==> config.mk <==
export PLATFORM = ihp-sg13g2
export DESIGN_NAME = mcu_subsys_mem_arbiter
export DESIGN_NICKNAME = d
export VERILOG_FILES = /design/src/rtl/mcu_subsys_pkg.sv /design/src/rtl/mcu_subsys_bus_watchdog.sv /design/src/rtl/mcu_subsys_mem_arbiter.sv
export SDC_FILE = /design/constraint.sdc
export NUM_CORES = 1
export LEC_CHECK = 0
export BUFFER_PORTS_ARGS = -buffer_cell sg13g2_buf_4
export CAP_MARGIN = 20
export CORE_MARGIN = 35
export CORE_UTILIZATION = 30
export CTS_CLUSTER_DIAMETER = 40
export DETAILED_ROUTE_END_ITERATION = 8
export PLACE_DENSITY_LB_ADDON = 0.1
export SYNTH_ARGS = -nofsm -noshare
export SYNTH_HDL_FRONTEND = slang
export SYNTH_SLANG_ARGS = --single-unit
export TNS_END_PERCENT = 100
==> constraint.sdc <==
create_clock -name sys_clk -period 1.9 [get_ports sys_clk]
set_clock_uncertainty 0.1 [all_clocks]
set_input_delay 0.285 -clock sys_clk [delete_from_list [all_inputs] [get_ports sys_clk]]
set_output_delay 0.285 -clock sys_clk [all_outputs]
set_load 0.05 [all_outputs]
==> src/rtl/mcu_subsys_pkg.sv <==
// Shared types and constants for the mcu_subsys memory bus arbiter.
// Latency: n/a (declarations only).
// Backpressure: n/a.
package mcu_subsys_pkg;

    typedef enum logic [0:0] {
        ARB_IDLE = 1'b0,
        ARB_BUSY = 1'b1
    } arb_state_e;

    // Master ids as carried on the grant output
    localparam logic MST_CPU = 1'b0;
    localparam logic MST_DMA = 1'b1;

    // Read data returned to a master whose transaction was cut short
    localparam logic [31:0] DEF_TIMEOUT_RDATA = 32'hDEAD_BEEF;

endpackage

==> src/rtl/mcu_subsys_bus_watchdog.sv <==
// Per-transaction stall watchdog: counts BUSY cycles, flags the last allowed one.
// Latency: expire is combinational from the count; the count advances once per BUSY cycle.
// Backpressure: none; the counter holds at its limit and clears whenever run is low.
module mcu_subsys_bus_watchdog
    import mcu_subsys_pkg::*;
#(
    parameter int TIMEOUT_CYCLES = 256
) (
    input  logic sys_clk,
    input  logic rst,
    input  logic run,
    input  logic done,
    output logic expire
);

    localparam int CW = $clog2(TIMEOUT_CYCLES);
    localparam logic [CW-1:0] LAST_CNT = CW'(TIMEOUT_CYCLES - 1);
    localparam logic [CW-1:0] ONE      = CW'(1);

    logic [CW-1:0] count;

    // Last permitted BUSY cycle; only meaningful while a transaction is running
    assign expire = run && (count == LAST_CNT);

    // Clear outside BUSY; advance only while neither completion nor expiry is happening,
    // so the count stops at LAST_CNT and can never wrap
    always_ff @(posedge sys_clk) begin
        if (rst) begin
            count <= '0;
        end else if (!run) begin
            count <= '0;
        end else if (!done && !expire) begin
            count <= count + ONE;
        end
    end

endmodule

==> src/rtl/mcu_subsys_mem_arbiter.sv <==
// Round-robin two-master arbiter for the mcu_subsys native memory bus, with stall watchdog.
// Latency: one IDLE cycle of arbitration, then the slave response passes straight through.
// Backpressure: the losing master simply holds valid; its request is served after the current one.
module mcu_subsys_mem_arbiter
    import mcu_subsys_pkg::*;
#(
    parameter int          TIMEOUT_CYCLES = 256,
    parameter logic [31:0] TIMEOUT_RDATA  = DEF_TIMEOUT_RDATA
) (
    input  logic        sys_clk,
    input  logic        rst,
    input  logic        m0_mem_valid,
    output logic        m0_mem_ready,
    input  logic [31:0] m0_mem_addr,
    input  logic [31:0] m0_mem_wdata,
    input  logic [3:0]  m0_mem_wstrb,
    output logic [31:0] m0_mem_rdata,
    input  logic        m1_mem_valid,
    output logic        m1_mem_ready,
    input  logic [31:0] m1_mem_addr,
    input  logic [31:0] m1_mem_wdata,
    input  logic [3:0]  m1_mem_wstrb,
    output logic [31:0] m1_mem_rdata,
    output logic        s_mem_valid,
    input  logic        s_mem_ready,
    output logic [31:0] s_mem_addr,
    output logic [31:0] s_mem_wdata,
    output logic [3:0]  s_mem_wstrb,
    input  logic [31:0] s_mem_rdata,
    output logic        grant,
    output logic        busy,
    output logic        timeout_err,
    output logic        timeout_master,
    input  logic        err_clr
);

    arb_state_e  state;
    logic        last_grant;
    logic        next_grant;
    logic        expire;
    logic        tmo_fire;
    logic        complete;
    logic [31:0] resp_data;

    assign busy = (state == ARB_BUSY);

    // A timeout only counts when the slave did not answer in that same cycle
    assign tmo_fire = busy && !s_mem_ready && expire;

    // Response goes out on real completion or forced expiry; never while reset is held
    assign complete  = busy && !rst && (s_mem_ready || expire);
    assign resp_data = s_mem_ready ? s_mem_rdata : TIMEOUT_RDATA;

    mcu_subsys_bus_watchdog #(
        .TIMEOUT_CYCLES(TIMEOUT_CYCLES)
    ) u_watchdog (
        .sys_clk(sys_clk),
        .rst    (rst),
        .run    (busy),
        .done   (s_mem_ready),
        .expire (expire)
    );

    // Arbitration decision: a lone requester wins, a tie goes opposite to the last owner
    always_comb begin
        next_grant = MST_CPU;
        if (m0_mem_valid && m1_mem_valid) begin
            next_grant = ~last_grant;
        end else if (m1_mem_valid) begin
            next_grant = MST_DMA;
        end
    end

    // Arbiter FSM: grant in IDLE, hold the grant until completion or expiry
    always_ff @(posedge sys_clk) begin
        if (rst) begin
            state      <= ARB_IDLE;
            grant      <= MST_CPU;
            last_grant <= MST_DMA;
        end else begin
            case (state)
                ARB_IDLE: begin
                    if (m0_mem_valid || m1_mem_valid) begin
                        grant <= next_grant;
                        state <= ARB_BUSY;
                    end
                end
                ARB_BUSY: begin
                    if (s_mem_ready || expire) begin
                        last_grant <= grant;
                        state      <= ARB_IDLE;
                    end
                end
                default: state <= ARB_IDLE;
            endcase
        end
    end

    // Sticky timeout flag; a timeout in the same cycle as err_clr keeps the flag set
    always_ff @(posedge sys_clk) begin
        if (rst) begin
            timeout_err    <= 1'b0;
            timeout_master <= MST_CPU;
        end else if (tmo_fire) begin
            timeout_err    <= 1'b1;
            timeout_master <= grant;
        end else if (err_clr) begin
            timeout_err <= 1'b0;
        end
    end

    // Slave-side mux from the owning master; quiet zeros outside BUSY
    always_comb begin
        s_mem_valid = busy;
        s_mem_addr  = '0;
        s_mem_wdata = '0;
        s_mem_wstrb = '0;
        if (busy) begin
            if (grant == MST_DMA) begin
                s_mem_addr  = m1_mem_addr;
                s_mem_wdata = m1_mem_wdata;
                s_mem_wstrb = m1_mem_wstrb;
            end else begin
                s_mem_addr  = m0_mem_addr;
                s_mem_wdata = m0_mem_wdata;
                s_mem_wstrb = m0_mem_wstrb;
            end
        end
    end

    // Master-side return path: only the owner sees ready, rdata is zero whenever ready is low
    always_comb begin
        m0_mem_ready = complete && (grant == MST_CPU);
        m1_mem_ready = complete && (grant == MST_DMA);
        m0_mem_rdata = m0_mem_ready ? resp_data : '0;
        m1_mem_rdata = m1_mem_ready ? resp_data : '0;
    end

endmodule
**Yosys cells after proc, flatten, opt, wreduce, memory -nomap -nowiden**

Cells that the tools add are included.
Widths: inputs -> output; s select.

- Bitwise gates (word level): 3
- Reductions and logical operators: 18
- Multiplexer cells: 16
- Eq/ne operators: 1
- $add $sub $neg: 1

Operators with widths:

| kind | number |
|---|---|
| $mux 32 | 7 |
| $logic_and 1x1->1 | 9 |
| $add 8x1->8 const B | 1 |
| $eq 8x8->1 const B | 1 |
| $mux 4 | 2 |
| $mux 1 | 6 |
| $reduce_and 2->1 | 2 |
| $logic_not 1->1 | 3 |
| $not 1->1 | 3 |
| $logic_or 1x1->1 | 2 |
| $pmux 1 s2 | 1 |
| $reduce_bool 2->1 | 1 |
| $reduce_or 2->1 | 1 |

- Output and inout bits: 139
- Input bits: 174
- Logic and storage cells: 45
- Flip-flop bits (word level): 13

**Logic depth before layout (Yosys ltp)**

Gate-level depths: netlist of the first run.

- Depth in word-level cells: 6
- Depth in mapped cells: 5
- Mapped depth without buffers: 4

**Cells and area by module**

From an unflattened synthesis of the first run, not the netlist that was laid out.

- Cells, all modules: 343
- Area total of the unflattened synthesis: 4336.4 µm²

By module, submodules not included:

| module | instances | cells each | area an instance (µm²) |
|---|---|---|---|
| mcu_subsys_mem_arbiter | 1 | 293 | 3523.5 |
| mcu_subsys_bus_watchdog | 1 | 50 | 812.9 |

**Worst setup path before layout of the first run**

OpenSTA, ideal clock, no wires.

- Path kind: register to output
- From: register state, in the netlist busy
- To: output m1_mem_rdata[10]
- Path slack: 0.247 ns
- Stages on the path, launching flop included: 5
- Arrival: 1.268 ns
- Cells stage by stage: dfrbpq_1 nor2b_1 nand2_1 buf_1 nor2_1

- Longest elaborated chain between the ends: 5
- Elaborated cells on any way between the ends: 6
- Those cells by class: mux: 1; reduce/logical: 5

Ends and longest elaborated chain:

| item | line | text |
|---|---|---|
| start: declaration | mcu_subsys_mem_arbiter.sv:37 | `arb_state_e state;` |
| start signal: assignment | mcu_subsys_mem_arbiter.sv:77 | `state <= ARB_IDLE;` |
| start signal: assignment | mcu_subsys_mem_arbiter.sv:85 | `state <= ARB_BUSY;` |
| start signal: assignment | mcu_subsys_mem_arbiter.sv:91 | `state <= ARB_IDLE;` |
| $logic_and 1x1->1 | mcu_subsys_bus_watchdog.sv:23 | `assign expire = run && (count == LAST_CNT);` |
| $logic_or 1x1->1 | mcu_subsys_mem_arbiter.sv:51 | `assign complete = busy && !rst && (s_mem_ready \|\| expire);` |
| $logic_and 1x1->1 (*) | mcu_subsys_mem_arbiter.sv:51 |  |
| $logic_and 1x1->1 (*) | mcu_subsys_mem_arbiter.sv:134 | `m1_mem_ready = complete && (grant == MST_DMA);` |
| $mux 32 (*) | mcu_subsys_mem_arbiter.sv:136 | `m1_mem_rdata = m1_mem_ready ? resp_data : '0;` |
| end: declaration | mcu_subsys_mem_arbiter.sv:23 | `output logic [31:0] m1_mem_rdata,` |

Mark *: on every way between the ends. The rest lies on a longest branch, timed or not.

**Worst setup path after layout of the first run**

- From: register u_watchdog.count[0]
- To: output m0_mem_rdata[2]

- Longest elaborated chain between the ends: 6

Ends and longest elaborated chain:

| item | line | text |
|---|---|---|
| start: declaration | mcu_subsys_bus_watchdog.sv:20 | `logic [CW-1:0] count;` |
| start signal: assignment | mcu_subsys_bus_watchdog.sv:33 | `count <= count + ONE;` |
| $eq 8x8->1 | mcu_subsys_bus_watchdog.sv:23 |  |
| $logic_and 1x1->1 | mcu_subsys_bus_watchdog.sv:23 |  |
| $logic_or 1x1->1 | mcu_subsys_mem_arbiter.sv:51 |  |
| $logic_and 1x1->1 | mcu_subsys_mem_arbiter.sv:51 |  |
| $logic_and 1x1->1 | mcu_subsys_mem_arbiter.sv:133 | `m0_mem_ready = complete && (grant == MST_CPU);` |
| $mux 32 | mcu_subsys_mem_arbiter.sv:135 | `m0_mem_rdata = m0_mem_ready ? resp_data : '0;` |
| end: declaration | mcu_subsys_mem_arbiter.sv:17 | `output logic [31:0] m0_mem_rdata,` |

Every way passes these cells.

==> results of run 1 <==
worst max path at each step:
stage	to	cells after the start
after CTS	m1_mem_rdata[19]	6
after detailed placement	m1_mem_rdata[19]	6
final	m0_mem_rdata[2]	7
after floorplan	m1_mem_rdata[10]	4
after global placement	m0_mem_rdata[26]	6
after global routing	m1_mem_rdata[19]	5
critical path, stage by stage (launching register included):
cell and delay [ns]:
dfrbpq_1 0.25, nand4_1 0.26, nor3_2 0.17, buf_8 0.12, buf_1 0.08, a21oi_1 0.05, nor2_1 0.10, buf_4 0.16
power by group through the flow:
stage / clock network, mW / registers [mW] / logic (mW)
5_1_grt: 0.134 / 0.378 / 0.875
2_1_floorplan: 0 / 0.386 / 0.429
3_5_place_dp: 0 / 0.383 / 0.837
4_1_cts: 0.122 / 0.378 / 0.839
6_report: 0.123 / 0.378 / 0.835
3_3_place_gp: 0 / 0.382 / 0.826
per-stage QoR:
| stage | hold WS, ns | util, % | instances |
|---|---|---|---|
| after floorplan | 0.170 | - | 342 |
| after global placement | 0.180 | 66.2 | 669 |
| after detailed placement | 0.188 | 66.2 | 669 |
| after CTS | 0.144 | 66.6 | 673 |
| after global routing | 0.138 | 66.8 | 674 |
| final | 0.146 | 66.8 | 674 |
timing repair:
action                     CTS  global route
setup buffers                0             1
resized for setup            0             0
setup endpoints to repair    0            46
logic make-up (layout without fill, tap and decap cells):
logic type | count (synthesis) | in the layout
other | 1 | 13
AND/OR/NAND/NOR | 175 | 175
AO/OA/AOI/OAI | 38 | 38
XOR/XNOR | 1 | 1
buffers and inverters | 33 | 365
flip-flops | 13 | 13
multiplexers | 69 | 69
state kept, by name (all words and copies together), names as in the netlist:
name,cells
u_watchdog.count,8
busy,1
grant,1
last_grant,1
timeout_err,1
timeout_master,1
routing by layer:
| metal | GRT usage (%) | share of wire (%) |
|---|---|---|
| Metal3 | 15.1 | 47 |
| Metal2 | 21.3 | 51 |
| Metal5 | 0 | 0 |
| Metal4 | 0 | 1.5 |
cell type report:
| cell class | instances | area share [%] |
|---|---|---|
| Multi-Input combinational cell | 283 | 36.2 |
| Clock inverter | 1 | 0.0606 |
| Clock buffer | 3 | 0.485 |
| Inverter | 5 | 0.303 |
| Timing Repair Buffer | 356 | 54.8 |
| Sequential cell | 13 | 7.09 |
| Tie cell | 13 | 1.05 |
synth_stat cells:
cell type,instances,area (sq um)
and3_1,2,25.4
nor2_1,57,414
nor4_1,1,10.9
nand2b_1,5,45.4
nor2b_1,7,63.5
nand4_1,4,43.5
inv_1,5,27.2
xnor2_1,1,14.5
dfrbpq_1,13,637
and4_1,2,29.0
nand3_1,1,9.07
buf_8,4,94.3
nor3_2,2,32.7
nor3_1,3,27.2
nand3b_1,2,25.4
a21oi_2,20,290
tiehi,1,7.26
buf_1,20,145
o21ai_1,6,54.4
a21oi_1,11,99.8
nand2_1,4,29.0
a22oi_1,1,10.8
mux2_1,69,1250
and2_1,84,762
or4_1,1,14.5
buf_4,4,58.1
==> impl_metrics.toml, run 1 <==
[cells_and_area]
diodes = 0
layout_commonest_cell = "buf_4"
drive_gt1_share_pct = 50.9
multiInputGateArea_sq_mm = 0.00325
seqCellArea_sq_um = 637
syn2layout_area_growth_pct = 113
final_cell_mix = "buf_4 (315), and2_1 (84), mux2_1 (69)"
design_area_sq_mm = 0.00898
num-nets-final = 849
fillers = 676

[timing]
grt_setup_unrepaired = "false"
hold_violations = 0
setup_tns_ns = 0
worstMarginPinSlew_ns = 0.270
fmax_mhz = 573
min_period_over_period_pct = 91.8
layout_setup_ws_ns = 0.156
min_period_ns = 1.74
drv_slew = 0
drv_fanout = 0
max_slew_margin_pct = 89.2
setup_viol = 0

[place]
dpl_cell_area_sq_mm = 0.00891
portBuffers = 312
dp_hpwl_mm = 24.0
preCtsSetupSlack_ns = 0.240
gp_congestion = 0.682

[route]
vias = 3358
vias_per_cell = 4.98
routed_wl_mm = 25.3
drt_iter0_markers = 169
route.metal4.wl_um = 392
metal2Wirelength_mm = 13.0
drc = 0
wl_metal3_mm = 11.9
ant_nets = 0
drtPass1Iterations = 4
routedWlPerCell_um = 37.6

[worst_setup_path]
critical_path_class = "flop to output pin"
r2r_cells = 5
critPathLaunch = "u_watchdog.count[0]"
r2r_setup_slack_ns = 0.54
required_ns = 1.51
end_kind = "output pin"
cp.arrival_ns = 1.36
path_max_fanout = 6
cp-start-kind = "flop"
rr_endpoint = "timeout_master"
r2r_start = "busy"

[synthesis]
avgSynthCellArea_sq_um = 12.8
ys_ff_latch = 13
synth_cell_types = 26
synth_comb_area_leader = "simple AND/OR/NAND/NOR gates"
synth_xor_area_share_pct = 0.344
syn-instance-count = 330
synth.cell_area_sq_mm = 0.00422
ys_seq_area_share_pct = 15.1
synth_compound_area_share_pct = 10.8
yosys.area_share.simple_pct = 36.3
yosysWarnings = 1
muxShareOfSynthArea_pct = 29.7

[clock_tree]
insertion_delay_ns = 0.18
path_clk_slew_ns = 0.05
clock_sinks = 13
cts_buffers = 3
cts-root-buf = "buf_4"
cts_hold_buf = 0
htreeDepth = 1
clk_path_buf_depth = 2
cts_tree = "built"

[grt]
antenna_found_initial = 0
grt_first_pass_wirelength_mm = 33.7
grt_usage_pct = 8.98
grt_max_degree = 9
grt_overflow = 0
grt_pass1_vias = 3405

[power_and_ir_drop]
seqPwrFrac_pct = 28.3
irDropWorstVdd_uv = 3770
finalPower_mw = 1.34
p_sw_share_pct = 35.7
leakagePower_nw = 381
power_density_mw_per_mm2 = 149
clkPwrFrac_pct = 9.2
combPwrFrac_pct = 62.5
switching_power_mw = 0.477
intPower_mw = 0.858

[run]
drv_cap = 0

[floorplanning]
placementRows = 30
fp.coreArea_sq_mm = 0.0134
dieHeight_um = 189
num_io_pins = 313
die_area_sq_mm = 0.0356
die_x_um = 189
num_tap_cells = 0
start_util_pct = 31.4

[min_path]
hold_path_end = "timeout_master"
hold_class = "primary input to flop"
holdPathStages = 2
min_from = "rst"

[run_status]
status = "finished clean"
Note: power is estimated with default switching activity, not from simulation.
==> inputs of run 2 (changes only) <==
--- a/config.mk
+++ b/config.mk
@@ -9,8 +9,10 @@
 export CAP_MARGIN = 20
 export CORE_MARGIN = 35
 export CORE_UTILIZATION = 30
+export CTS_BUF_LIST = sg13g2_buf_2
 export CTS_CLUSTER_DIAMETER = 40
 export DETAILED_ROUTE_END_ITERATION = 8
+export HOLD_SLACK_MARGIN = 0.02
 export PLACE_DENSITY_LB_ADDON = 0.1
 export SYNTH_ARGS = -nofsm -noshare
 export SYNTH_HDL_FRONTEND = slang
==> run 2 against run 1 <==
Against the previous run:
- sequential power down 1%
- combinational power about the same
- wire length is 0.16% lower
- largest power group unchanged
- hold slack got worse by 0.0047 ns
- cell area shrank 0.18%
- flip-flop and latch count unchanged
- non-clock buffer count unchanged
- maximum frequency increased by 0.89%
- clock-buffer cell count unchanged
==> impl_metrics.toml, run 2 (same netlist as run 1, synthesis figures left out) <==
[power_and_ir_drop]
intPower_mw = 0.828
seqPwrFrac_pct = 28.8
power_density_mw_per_mm2 = 145
switching_power_mw = 0.472
p_sw_share_pct = 36.3
clkPwrFrac_pct = 7.1
irDropWorstVdd_uv = 4480
finalPower_mw = 1.30
combPwrFrac_pct = 64.1
leakagePower_nw = 381

[timing]
min_period_ns = 1.73
worstMarginPinSlew_ns = 0.274
hold_violations = 0
setup_viol = 0
fmax_mhz = 578
layout_setup_ws_ns = 0.171
drv_fanout = 0
setup_tns_ns = 0
drv_slew = 0
max_slew_margin_pct = 89.1
grt_setup_unrepaired = "false"
min_period_over_period_pct = 91.0
hold-worst-slack_ns = 0.141

[worst_setup_path]
path_max_fanout = 7
critical_path_class = "flop to output pin"
rr_endpoint = "timeout_master"
slowest_delay_ns = 0.27
r2r_start = "busy"
r2r_setup_slack_ns = 0.53
cp-start-kind = "flop"
required_ns = 1.51
cp.arrival_ns = 1.34
crit_buf_inv = 3
r2r_cells = 5
end_kind = "output pin"
cp_cell_sequence = "nand4_1, nor3_2, buf_8, buf_1, a21oi_1, nor2_1, buf_4"
cpMaxStageDelayCell = "dfrbpq_1"
critPathTopFamily = "simple AND/OR/NAND/NOR gates"

[clock_tree]
clock_sinks = 13
cts-root-buf = "buf_2"
cts_resized = 0
clk_path_buf_depth = 2
cts_tree = "built"
path_clk_slew_ns = 0.08
cts_buffers = 3
htreeDepth = 1
insertion_delay_ns = 0.18

[grt]
grt_max_degree = 9
antenna_found_initial = 0
grt_pass1_vias = 3397
grt_overflow = 0
grt_first_pass_wirelength_mm = 33.6
grt_usage_pct = 8.95

[cells_and_area]
num-nets-final = 849
diodes = 0
fillers = 677
multiInputGateArea_sq_mm = 0.00325
top_register = "u_watchdog.count"
final_cell_mix = "buf_4 (312), and2_1 (84), mux2_1 (69)"
design_area_sq_mm = 0.00896
seqCellArea_sq_um = 637
syn2layout_area_growth_pct = 112
finalNonFillerCells = 674
final_util_pct = 66.7
largest_register_ff_count = 8
layout_commonest_cell = "buf_4"
drive_gt1_share_pct = 50.9

[place]
portBuffers = 312
gp_congestion = 0.682
dp_cells = 669
preCtsSetupSlack_ns = 0.240
dp_hpwl_mm = 24.0
dpl_cell_area_sq_mm = 0.00891

[min_path]
min_from = "rst"
holdPathStages = 2
hold_class = "primary input to flop"
hold_path_end = "timeout_master"

[floorplanning]
start_util_pct = 31.4
die_x_um = 189
die_area_sq_mm = 0.0356
num_tap_cells = 0
num_io_pins = 313
fp.coreArea_sq_mm = 0.0134
placementRows = 30
dieHeight_um = 189

[route]
vias_per_cell = 4.98
drtPass1Iterations = 4
vias = 3356
routed_wl_mm = 25.3
routedWlPerCell_um = 37.5
ant_nets = 0
drt_iter0_markers = 180
drc = 0

[run_status]
status = "finished clean"

[run]
drv_cap = 0
## run 2: repair_timing
action	4_1_cts	5_1_grt
hold buffers	0	0
setup buffers	0	1
setup endpoints to repair	0	46
## run 2: layout make-up
type | instances | share of cell area [%]
Timing Repair Buffer | 356 | 54.9
Clock inverter | 1 | 0.0607
Clock buffer | 3 | 0.304
Sequential cell | 13 | 7.11
Tie cell | 13 | 1.05
Inverter | 5 | 0.304
Multi-Input combinational cell | 283 | 36.3
## run 2: metal layers
| layer | track usage, % | share of wire, % | routed length (um) | up-vias |
|---|---|---|---|---|
| Metal2 | 21.3 | 51 | 13000 | 1510 |
| Metal4 | 0 | 1.7 | 420 | 0 |
| Metal1 | - | - | - | 1785 |
| Metal5 | 0 | 0 | 0 | - |
| Metal3 | 15.1 | 47 | 11900 | 61 |
## run 2: worst max path at each step
| stage | from | end | slack (ns) | depth (start not counted) |
|---|---|---|---|---|
| after floorplan | busy | m1_mem_rdata[10] | 0.25 | 4 |
| after global placement | u_watchdog.count[1] | m0_mem_rdata[26] | 0.31 | 6 |
| after detailed placement | u_watchdog.count[0] | m1_mem_rdata[19] | 0.24 | 6 |
| after CTS | u_watchdog.count[0] | m1_mem_rdata[19] | 0.02 | 6 |
| after global routing | busy | m1_mem_rdata[19] | 0.05 | 5 |
| final | u_watchdog.count[5] | m0_mem_rdata[2] | 0.17 | 7 |
## run 2: power by group through the flow
stage	Sequential, mW	Clock (mW)	Combinational, mW
2_1_floorplan	0.386	0	0.429
3_3_place_gp	0.382	0	0.826
3_5_place_dp	0.383	0	0.837
4_1_cts	0.375	0.0925	0.839
5_1_grt	0.374	0.102	0.875
6_report	0.374	0.0927	0.834
==> inputs of run 3 (changes only) <==
--- a/config.mk
+++ b/config.mk
@@ -8,12 +8,13 @@
 export BUFFER_PORTS_ARGS = -buffer_cell sg13g2_buf_4
 export CAP_MARGIN = 20
 export CORE_MARGIN = 35
-export CORE_UTILIZATION = 30
+export CORE_UTILIZATION = 35
 export CTS_BUF_LIST = sg13g2_buf_2
 export CTS_CLUSTER_DIAMETER = 40
 export DETAILED_ROUTE_END_ITERATION = 8
 export HOLD_SLACK_MARGIN = 0.02
 export PLACE_DENSITY_LB_ADDON = 0.1
+export SKIP_CTS_REPAIR_TIMING = 1
 export SYNTH_ARGS = -nofsm -noshare
 export SYNTH_HDL_FRONTEND = slang
 export SYNTH_SLANG_ARGS = --single-unit
==> run 3 against run 2 <==
Against the previous run:
- setup slack worse by 0.065 ns
- non-clock buffer count down 7
- total power up 0.15%
- maximum frequency down 3.6%
- global-route usage up 1.2 points
- clock power down 3.2%
- clock-buffer cell count unchanged
- sequential share of layout area up 0.089 points
- core utilization up 9.8 points
- combinational power up 0.5%
- first-iteration DRC count down 3.3%
- critical endpoint is now m1_mem_rdata[0]
- largest cell class unchanged
==> impl_metrics.toml, run 3 (same netlist as run 1, synthesis figures left out) <==
[grt]
grt_usage_pct = 10.1
grt_pass1_vias = 3392
grt_max_degree = 9
grt_overflow = 0
grt_first_pass_wirelength_mm = 33.7
antenna_found_initial = 0

[clock_tree]
cts-root-buf = "buf_2"
clk_path_buf_depth = 2
cts_buffers = 3
cts_tree = "built"
insertion_delay_ns = 0.18
path_clk_slew_ns = 0.08
htreeDepth = 1
clock_sinks = 13

[worst_setup_path]
path_max_fanout = 6
slowest_delay_ns = 0.25
cpMaxStageDelayCell = "dfrbpq_1"
critical_path_class = "flop to output pin"
required_ns = 1.51
end_kind = "output pin"
crit_buf_inv = 2
cp_cell_sequence = "nand4_1, nor3_2, buf_1, a21oi_1, nor2_1, buf_4"
cp-start-kind = "flop"
critPathTopFamily = "simple AND/OR/NAND/NOR gates"
cp.arrival_ns = 1.41

[cells_and_area]
largest_register_ff_count = 8
design_area_sq_mm = 0.00885
finalNonFillerCells = 667
top_register = "u_watchdog.count"
syn2layout_area_growth_pct = 110
num-nets-final = 842
final_cell_mix = "buf_4 (312), and2_1 (84), mux2_1 (69)"
layout_commonest_cell = "buf_4"
drive_gt1_share_pct = 51.3
diodes = 0

[timing]
fmax_mhz = 557
max_slew_margin_pct = 88.5
min_period_over_period_pct = 94.4
worstMarginPinSlew_ns = 0.288
grt_setup_unrepaired = "false"
drv_slew = 0
setup_tns_ns = 0
setup_viol = 0
min_period_ns = 1.79
hold_violations = 0
drv_fanout = 0

[route]
vias = 3466
route.metal4.wl_um = 412
drc = 0
wl_metal3_mm = 12.2
ant_nets = 0
drt_iter0_markers = 174
drtPass1Iterations = 4
vias_per_cell = 5.20
metal2Wirelength_mm = 13.4
routedWlPerCell_um = 38.9
routed_wl_mm = 26.0

[place]
dp_cells = 663
dp_hpwl_mm = 24.4
dpl_cell_area_sq_mm = 0.00881
gp_congestion = 0.684
portBuffers = 312

[power_and_ir_drop]
irDropWorstVdd_uv = 1870
leakagePower_nw = 263
power_density_mw_per_mm2 = 147

[min_path]
hold_class = "primary input to flop"

[floorplanning]
num_io_pins = 313
fp.coreArea_sq_mm = 0.0116
num_tap_cells = 0
die_x_um = 180
dieHeight_um = 180
start_util_pct = 36.5
die_area_sq_mm = 0.0323
placementRows = 28

[run_status]
status = "finished clean"

[run]
drv_cap = 0
run 3: cell types whose count changed in the layout (fill, tap and decap cells not counted), sizes merged:
cell,previous run,this run
buf,359,352
run 3: path summary, 6_finish.rpt:
check / endpoint / startpoint / cells after the start / slack [ns]
hold reg to reg: last_grant / last_grant / 2 / 0.21
setup / recovery: m1_mem_rdata[0] / u_watchdog.count[2] / 6 / 0.11
setup reg to reg: timeout_master / busy / 5 / 0.49
hold / removal: timeout_master / rst / 2 / 0.15
run 3: cell type report:
class	count	area (sq um)
Inverter	5	27.2
Multi-Input combinational cell	283	3250
Clock inverter	1	5.44
Timing Repair Buffer	349	4810
Sequential cell	13	637
Fill cell	577	2730
Clock buffer	3	27.2
Tie cell	13	94.3
run 3: report_power, final:
group / total [mW] / switching (mW) / internal (mW)
Sequential: 0.375 / 0.00505 / 0.370
Combinational: 0.838 / 0.414 / 0.424
Clock: 0.0897 / 0.0563 / 0.0334
Total: 1.30 / 0.475 / 0.828
run 3: layer usage:
| metal | GRT usage (%) | vias to the layer above | part of all wire [%] |
|---|---|---|---|
| Metal5 | 0 | - | 0 |
| Metal4 | 0.0970 | 0 | 1.6 |
| Metal3 | 16.6 | 66 | 47 |
| Metal2 | 24.7 | 1630 | 52 |
| Metal1 | - | 1770 | - |
run 3: per-stage QoR:
stage | setup slack, ns | power, mW | hold slack, ns | utilization [%]
4_1_cts | 0.0449 | 1.31 | 0.148 | 76.4
3_5_place_dp | 0.270 | 1.22 | 0.191 | 76.1
6_report | 0.106 | 1.30 | 0.152 | 76.4
5_1_grt | 0.000554 | 1.35 | 0.139 | 76.4
2_1_floorplan | 0.247 | 0.814 | 0.170 | -
3_3_place_gp | 0.354 | 1.21 | 0.179 | 76.1
